$ cat config.mk
export PLATFORM = asap7
export DESIGN_NAME = i2s_transceiver
export DESIGN_NICKNAME = d
export VERILOG_FILES = /design/src/rtl/i2s_transceiver.sv
export SDC_FILE = /design/constraint.sdc
export NUM_CORES = 1
export LEC_CHECK = 0
export ABC_AREA = 0
export BUFFER_PORTS_ARGS = -buffer_cell BUFx2_ASAP7_75t_R
export CORE_ASPECT_RATIO = 1.1
export CORE_MARGIN = 0.75
export CORE_UTILIZATION = 30
export CORNER = BC
export DETAILED_ROUTE_END_ITERATION = 8
export REMOVE_ABC_BUFFERS = 1
export SYNTH_ARGS = -nofsm -noshare
export SYNTH_HDL_FRONTEND = slang
export SYNTH_SLANG_ARGS = --single-unit
$ cat constraint.sdc
# times in ps, capacitances in fF
create_clock -name clk -period 450 [get_ports clk]
set_input_delay 45 -clock clk [delete_from_list [all_inputs] [get_ports clk]]
set_output_delay 45 -clock clk [all_outputs]
set_load 1 [all_outputs]
$ cat src/rtl/i2s_transceiver.sv
// -----------------------------------------------------------------------------
// i2s_transceiver
//
// Full-duplex I2S / left-justified audio transceiver, master mode. All audio
// clocks (mclk, sclk, lrck) are derived from clk by one divider counter, so
// the whole block lives in the clk domain.
//
// Ports
//   clk, reset       system clock, synchronous active-high reset
//   enable           run audio clocks and frames (low = clocks parked at 0)
//   leftJustified    1 = left-justified framing, 0 = I2S (one-bit delay);
//                    sampled only at frame start
//   txData/txValid   {left,right} playback sample, accepted when txReady
//   txReady          single-entry holding register is empty
//   rxData/rxValid   {left,right} captured sample, rxValid is a 1-cycle pulse
//   underrun         sticky: a frame started with no playback word available
//   clearUnderrun    clears underrun (a simultaneous set wins)
//   mclk/sclk/lrck   audio clocks
//   dac / adc        serial playback / capture data
// -----------------------------------------------------------------------------
module i2s_transceiver #(
    parameter int DATA_WIDTH = 24,
    parameter int SLOT_WIDTH = 32,
    parameter int MCLK_HALF  = 2,
    parameter int SCLK_HALF  = 8
) (
    input  logic                      clk,
    input  logic                      reset,
    input  logic                      enable,
    input  logic                      leftJustified,
    input  logic [2*DATA_WIDTH-1:0]   txData,
    input  logic                      txValid,
    output logic                      txReady,
    output logic [2*DATA_WIDTH-1:0]   rxData,
    output logic                      rxValid,
    output logic                      underrun,
    input  logic                      clearUnderrun,
    output logic                      mclk,
    output logic                      sclk,
    output logic                      lrck,
    output logic                      dac,
    input  logic                      adc
);

    localparam int FW         = 2 * DATA_WIDTH;
    localparam int FRAME_BITS = 2 * SLOT_WIDTH;
    localparam int DIV_MAX    = 2 * SCLK_HALF - 1;
    localparam int DCW        = (2 * SCLK_HALF > 1) ? $clog2(2 * SCLK_HALF) : 1;
    localparam int MCW        = (MCLK_HALF > 1) ? $clog2(MCLK_HALF) : 1;
    localparam int BCW        = $clog2(FRAME_BITS);

    typedef enum logic [1:0] {
        stIdle,   // disabled
        stSync,   // enabled, waiting for the first sclk falling edge
        stRun     // framing active
    } stateType;

    stateType         state;
    stateType         nextState;

    logic [DCW-1:0]   divCnt;
    logic [MCW-1:0]   mclkCnt;
    logic [BCW-1:0]   bitCnt;
    logic [BCW-1:0]   nextBitCnt;

    logic             sclkRise;
    logic             sclkFall;
    logic             mclkTick;
    logic             running;
    logic             frameStart;

    logic             holdFull;
    logic [FW-1:0]    holdData;
    logic [FW-1:0]    txWord;
    logic [FW-1:0]    loadWord;
    logic [FW-1:0]    frameWord;
    logic             ljFrame;
    logic             nextLj;
    logic             underrunSet;

    logic [FW-2:0]    rxShift;
    int               rxPos;
    logic             rxBitValid;
    logic             rxLastBit;

    // Position of a bit count inside its channel's data field: 0 = MSB.
    // Values outside 0..DATA_WIDTH-1 mark padding bits of the slot.
    function automatic int slotPos(input logic [BCW-1:0] cnt, input logic lj);
        int s;
        s = int'(cnt);
        if (s >= SLOT_WIDTH)
            s = s - SLOT_WIDTH;
        return lj ? s : s - 1;
    endfunction

    // Serial bit driven for a given bit count of a {left,right} frame word.
    function automatic logic txBit(input logic [FW-1:0]  word,
                                   input logic [BCW-1:0] cnt,
                                   input logic           lj);
        int pos;
        int n;
        pos = slotPos(cnt, lj);
        if (pos < 0 || pos >= DATA_WIDTH)
            return 1'b0;
        n = (int'(cnt) >= SLOT_WIDTH) ? (DATA_WIDTH - 1 - pos) : (FW - 1 - pos);
        return |(word & (FW'(1) << n));
    endfunction

    // -------------------------------------------------------------------------
    // Clock divider: one counter spans a full sclk period; mclk has its own
    // small counter that wraps in step because SCLK_HALF is a multiple of
    // MCLK_HALF, keeping every sclk edge on an mclk edge.
    // -------------------------------------------------------------------------
    always_comb begin
        sclkRise = enable && (divCnt == DCW'(SCLK_HALF - 1));
        sclkFall = enable && (divCnt == DCW'(DIV_MAX));
        mclkTick = enable && (mclkCnt == MCW'(MCLK_HALF - 1));
    end

    always_ff @(posedge clk) begin
        if (reset || !enable) begin
            divCnt  <= '0;
            mclkCnt <= '0;
            mclk    <= 1'b0;
            sclk    <= 1'b0;
        end else begin
            divCnt  <= (divCnt == DCW'(DIV_MAX)) ? '0 : divCnt + DCW'(1);
            mclkCnt <= mclkTick ? '0 : mclkCnt + MCW'(1);
            if (mclkTick)
                mclk <= ~mclk;
            if (sclkRise)
                sclk <= 1'b1;
            else if (sclkFall)
                sclk <= 1'b0;
        end
    end

    // -------------------------------------------------------------------------
    // Framing FSM
    // -------------------------------------------------------------------------
    always_ff @(posedge clk) begin
        if (reset)
            state <= stIdle;
        else
            state <= nextState;
    end

    always_comb begin
        nextState = state;
        if (!enable)
            nextState = stIdle;
        else if (sclkFall)
            nextState = stRun;
        else if (state == stIdle)
            nextState = stSync;
    end

    // The bit counter sits at 0 until framing starts, so the first falling
    // edge after enable is treated as a wrap to 0 rather than an advance.
    always_comb begin
        running    = (state == stRun);
        frameStart = sclkFall && (!running || bitCnt == BCW'(FRAME_BITS - 1));
    end

    // -------------------------------------------------------------------------
    // Playback path
    // -------------------------------------------------------------------------
    always_comb begin
        txReady     = ~holdFull;
        underrunSet = frameStart && !holdFull && !txValid;
        if (holdFull)
            loadWord = holdData;
        else if (txValid)
            loadWord = txData;
        else
            loadWord = '0;
        frameWord  = frameStart ? loadWord : txWord;
        nextLj     = frameStart ? leftJustified : ljFrame;
        nextBitCnt = frameStart ? '0 : bitCnt + BCW'(1);
    end

    // A word offered in the frame-start cycle with the holding register empty
    // goes straight to the frame word and never occupies the holding register.
    always_ff @(posedge clk) begin
        if (reset) begin
            holdFull <= 1'b0;
            holdData <= '0;
            txWord   <= '0;
            ljFrame  <= 1'b0;
            underrun <= 1'b0;
        end else begin
            if (frameStart) begin
                txWord  <= loadWord;
                ljFrame <= leftJustified;
                if (holdFull)
                    holdFull <= 1'b0;
            end else if (txValid && !holdFull) begin
                holdData <= txData;
                holdFull <= 1'b1;
            end

            if (underrunSet)
                underrun <= 1'b1;
            else if (clearUnderrun)
                underrun <= 1'b0;
        end
    end

    // Bit counter, lrck and dac all move together on the sclk falling edge;
    // the values driven are those of the count being entered.
    always_ff @(posedge clk) begin
        if (reset || !enable) begin
            bitCnt <= '0;
            lrck   <= 1'b0;
            dac    <= 1'b0;
        end else if (sclkFall) begin
            bitCnt <= nextBitCnt;
            lrck   <= (nextBitCnt >= BCW'(SLOT_WIDTH));
            dac    <= txBit(frameWord, nextBitCnt, nextLj);
        end
    end

    // -------------------------------------------------------------------------
    // Capture path
    // -------------------------------------------------------------------------
    always_comb begin
        rxPos      = slotPos(bitCnt, ljFrame);
        rxBitValid = running && (rxPos >= 0) && (rxPos < DATA_WIDTH);
        rxLastBit  = rxBitValid && (bitCnt >= BCW'(SLOT_WIDTH)) &&
                     (rxPos == DATA_WIDTH - 1);
    end

    // Data bits are shifted in MSB first, left then right; a full frame shifts
    // exactly FW bits, so leftovers from an abandoned frame fall off the end.
    always_ff @(posedge clk) begin
        if (reset) begin
            rxShift <= '0;
            rxData  <= '0;
            rxValid <= 1'b0;
        end else begin
            rxValid <= 1'b0;
            if (sclkRise && rxBitValid) begin
                rxShift <= (FW-1)'({rxShift, adc});
                if (rxLastBit) begin
                    rxData  <= {rxShift, adc};
                    rxValid <= 1'b1;
                end
            end
        end
    end

endmodule

==> results by stage <==
Floorplanning:
- The core footprint is 470 um^2.
- The initial utilization of the core area, before any placement, comes to 30.3%.
- The vertical die dimension is 24.3 um.
- The count of pins on the block boundary is 110.
- After floorplanning, the core was divided into 84 placement rows.
- The die covers 542 um^2.
- The die is 22.3 um wide.

Finish:
- The number of nets in the finished design is 1,222.
- The antenna cell count is 0.
- The total non-filler cell area in the finished layout is roughly 160 um^2.
- The proportion of layout cells with a drive suffix above 1 is between 30% and 40%.
- The layout-stage area growth over the synthesis result is 10.1%.
- The finished layout holds ~1.3k standard cells, fillers aside.

Clock network:
- The CTS sink count is 211.
- The source-to-sink clock delay at the later pin of the worst-skew pair is 63 ps.
- Clock-pin slew was measured on the worst setup and hold paths at 15 ps.
- The clock tree root driver cell is BUFx8.
- The maximum clock path buffer count is 3.
- The number of clock buffers added by TritonCTS is 13.
- The number of H-tree branching levels is 1.
- The number of hold buffers added after CTS is 2.
- In this run the post-CTS setup repair buffer count came out at 0.
- The CTS tree is built.
- Once the clock tree was built, the resizer swapped 0 gates to a different size.

Critical path:
- The startpoint-to-endpoint class of the critical path is reg -> reg.
- The buffers plus inverters on the worst setup path is 1.
- The critical path goes through OR5x1, OA211x2, NOR2x1, BUFx6f, OA21x2, OA211x2, OA211x2, OR5x1, OA31x2, OA221x2.
- The capturing element type of the critical path is a flip-flop.
- The last element of the critical path is dac$_SDFFE_PP0P_.
- The critical path data arrival time is approximately 450 ps.
- For flop-to-flop paths, the worst setup slack is 57 ps.
- In this run the worst setup path begins at bitCnt[1]$_SDFFE_PP0P_.
- The critical path's top delay family is compound AO/OA/AOI/OAI gates.
- In this run the worst path has a maximum fanout of 34.
- The critical path depth in cells is 10.
- In this run the critical register-to-register path is launched from bitCnt[1]$_SDFFE_PP0P_.
- The sort of element at the start of the critical path is a flip-flop.
- Measured in cells, the most critical reg-to-reg path has a length of 10.
- The peak per-stage delay on the critical path is 65 ps.
- STA puts the critical path data required time at roughly 510 ps.
- The most prevalent standard cell on the critical path is OA211x2.
- The slowest library cell on the worst path is DFFHQNx1.
- The terminus of the critical flop-to-flop path is dac$_SDFFE_PP0P_.

Place:
- The count of input and output buffers is about 110.
- The cell area reported after detailed placement is 150 um^2.
- The HPWL after detailed placement is 1940 um.
- The last weighted congestion value of the routability-driven placer is around 0.57.
- The number of placed instances with taps included is 1,298.

STA:
- Setup violations remaining at the end of the flow were counted as 0.
- The slew at the pin closest to its max-slew limit is 147 ps.
- The post-route clock period utilization is 87.3%.
- For the final database, setup skew stands at 5.83 ps.
- The final hold violation count came to 0.
- The max-slew violation total from the final report is 0.
- The worst-case headroom to the max-slew limit is 54.2%.
- The setup total negative slack is 0 ps.
- Setup repair after global routing left no endpoint under its margin.
- The maximum achievable frequency is about 2500 MHz.
- Counting I/O delays and the setup requirement, the final critical path takes 393 ps.

Synthesis:
- The proportion of netlist area held by the largest area contributor is 43.2%.
- The post-synthesis cell type count is 33.
- The commonest cells after synthesis are DFFHQNx1, OA211x2, NAND2x1, INVx1, BUFx2.
- The number of warnings printed during yosys synthesis is 1.
- After synthesis, the mean cell area works out to 0.130 um^2.
- Among all cell types in the netlist, the one instantiated most often is DFFHQNx1.
- After synthesis the netlist holds a flip-flop and latch count of 211.
- The largest area contributor in the netlist is DFFHQNx1.
- The cell count after synthesis came out at 1,094.
- Sequential cells were found to cover 43.2% of the synthesized design area.
- The most used flip-flop cell after synthesis is DFFHQNx1.
- After synthesis, the share of flip-flops with an asynchronous set or reset is 0%.
- The post-synthesis instance area is 142 um^2.
- By area the synthesized netlist is led by DFFHQNx1, OA211x2, NAND2x1, BUFx2, INVx1.

Global routing:
- The global-route congestion overflow total is 0.
- The number of global-route vias before repair is ~8.6k.
- The overall fraction of global-route tracks in use is 6.20%.
- The largest net degree at the start of global routing is 90.
- The global-route wire length before repair is 4510 um.

Routing:
- Dividing the detail-routed wire length by the instance count gives between 2 and 2.5 um.
- The detail route stage leaves a number of antenna-violating nets equal to 0.
- The routed via count is just under 10k.
- The length of the first detailed-routing pass in iterations is 4.
- Wires add up to between 2000 and 3000 um.
- The detailed router finished its first iteration with 330 violations.
- For this run, design rule violations remaining after detail routing come to 0.
- After detailed routing, the number of vias per cell comes to about 7.2.

Power and ir drop:
- The worst-case IR drop observed on VDD is around 3500 uV.
- The static leakage is between 100 and 150 nW.
- The total net switching power is ~0.32 mW.
- The internal power component is 1.04 mW.
- The design draws 1.36 mW.
- In this run, flip-flops and latches consume a little over half of the power.
- The share of total power dissipated in the clock network is 38.7%.
- Combinational cells account for under 10% of the total power.
- The fraction of power spent switching nets is between 20% and 30%.
- Power spread over the standard cell area amounts to around 8700 mW/mm^2.

Flow run:
- The number of max-capacitance violations reported is 0.

Worst hold path:
- The type of the tightest min-delay check is in -> reg.

Outcome:
- The run finished with clean final reports.
[placed cells by master, fill, tap and decap left out, drive strengths merged, types with 25 or more instances in the layout]
master,Yosys,layout
AND2,36,36
AND3,65,65
AOI21,32,32
BUF,91,167
DFFHQN,211,211
INV,136,139
NAND2,162,162
NOR2,25,25
OA211,196,196
OR3,30,30
[how the worst min path moves through the flow]
stage                           endpoint  cells after the start                  start
2_1_floorplan      state[1]$_SDFFE_PP0P_                      1  state[1]$_SDFFE_PP0P_
3_3_place_gp       state[1]$_SDFFE_PP0P_                      1  state[1]$_SDFFE_PP0P_
3_5_place_dp       state[1]$_SDFFE_PP0P_                      1  state[1]$_SDFFE_PP0P_
5_1_grt        holdData[25]$_SDFFE_PP0P_                      2             txData[25]
6_report        holdData[9]$_SDFFE_PP0P_                      2              txData[9]
4_1_cts        holdData[19]$_SDFFE_PP0P_                      2             txData[19]
[flip-flops by register name, indices dropped and copies added, names as in the netlist]
name      cells
holdData     48
rxData       48
txWord       48
rxShift      47
bitCnt        5
divCnt        4
state         2
dac           1
holdFull      1
ljFrame       1
lrck          1
mclk          1
mclkCnt       1
rxValid       1
sclk          1
underrun      1
[per-layer routing]
| layer | GRT usage, % | vias up | routed length (um) |
|---|---|---|---|
| M1 | - | 3905 | - |
| M2 | 15.3 | 5356 | 1250 |
| M3 | 12.2 | 403 | 1360 |
| M4 | 1.53 | 53 | 192 |
| M5 | 1.02 | 0 | 70 |
| M6 | 0 | 0 | 0 |
| M7 | 0 | - | 0 |
[cell families after synthesis]
family          count (synthesis)  share of synthesized area (%)
xor+xnor                        9                           1.01
flops                         211                           43.2
buf+inv                       227                           8.96
simple gates                  349                           22.0
compound gates                298                           24.8
[stage by stage]
stage	util, %	worst slack, ps	hold WS (ps)
5_1_grt	33.3	49.1	0.149
2_1_floorplan	-	-143	35.1
6_report	33.3	57.2	1.60
4_1_cts	33.0	68.0	0.0446
3_3_place_gp	32.0	68.2	36.8
3_5_place_dp	32.0	62.9	37.2
[power by group through the flow]
stage / registers [mW] / clock network [mW] / logic [mW]
finish: 0.737 / 0.525 / 0.0938
global placement: 0.760 / 0 / 0.0894
global route: 0.737 / 0.552 / 0.0989
CTS: 0.738 / 0.532 / 0.0900
detailed placement: 0.760 / 0 / 0.0892
floorplan: 0.762 / 0 / 0.0706
[layout make-up]
cell class                      count  area, um^2
Fill cell                        2142         314
Clock buffer                       18        4.30
Clock inverter                      3       0.335
Timing Repair Buffer              149        11.6
Tap cell                          168        4.90
Sequential cell                   211        61.5
Multi-Input combinational cell    656        68.1
Inverter                          136        5.98
(Power assumes the default switching activity.)
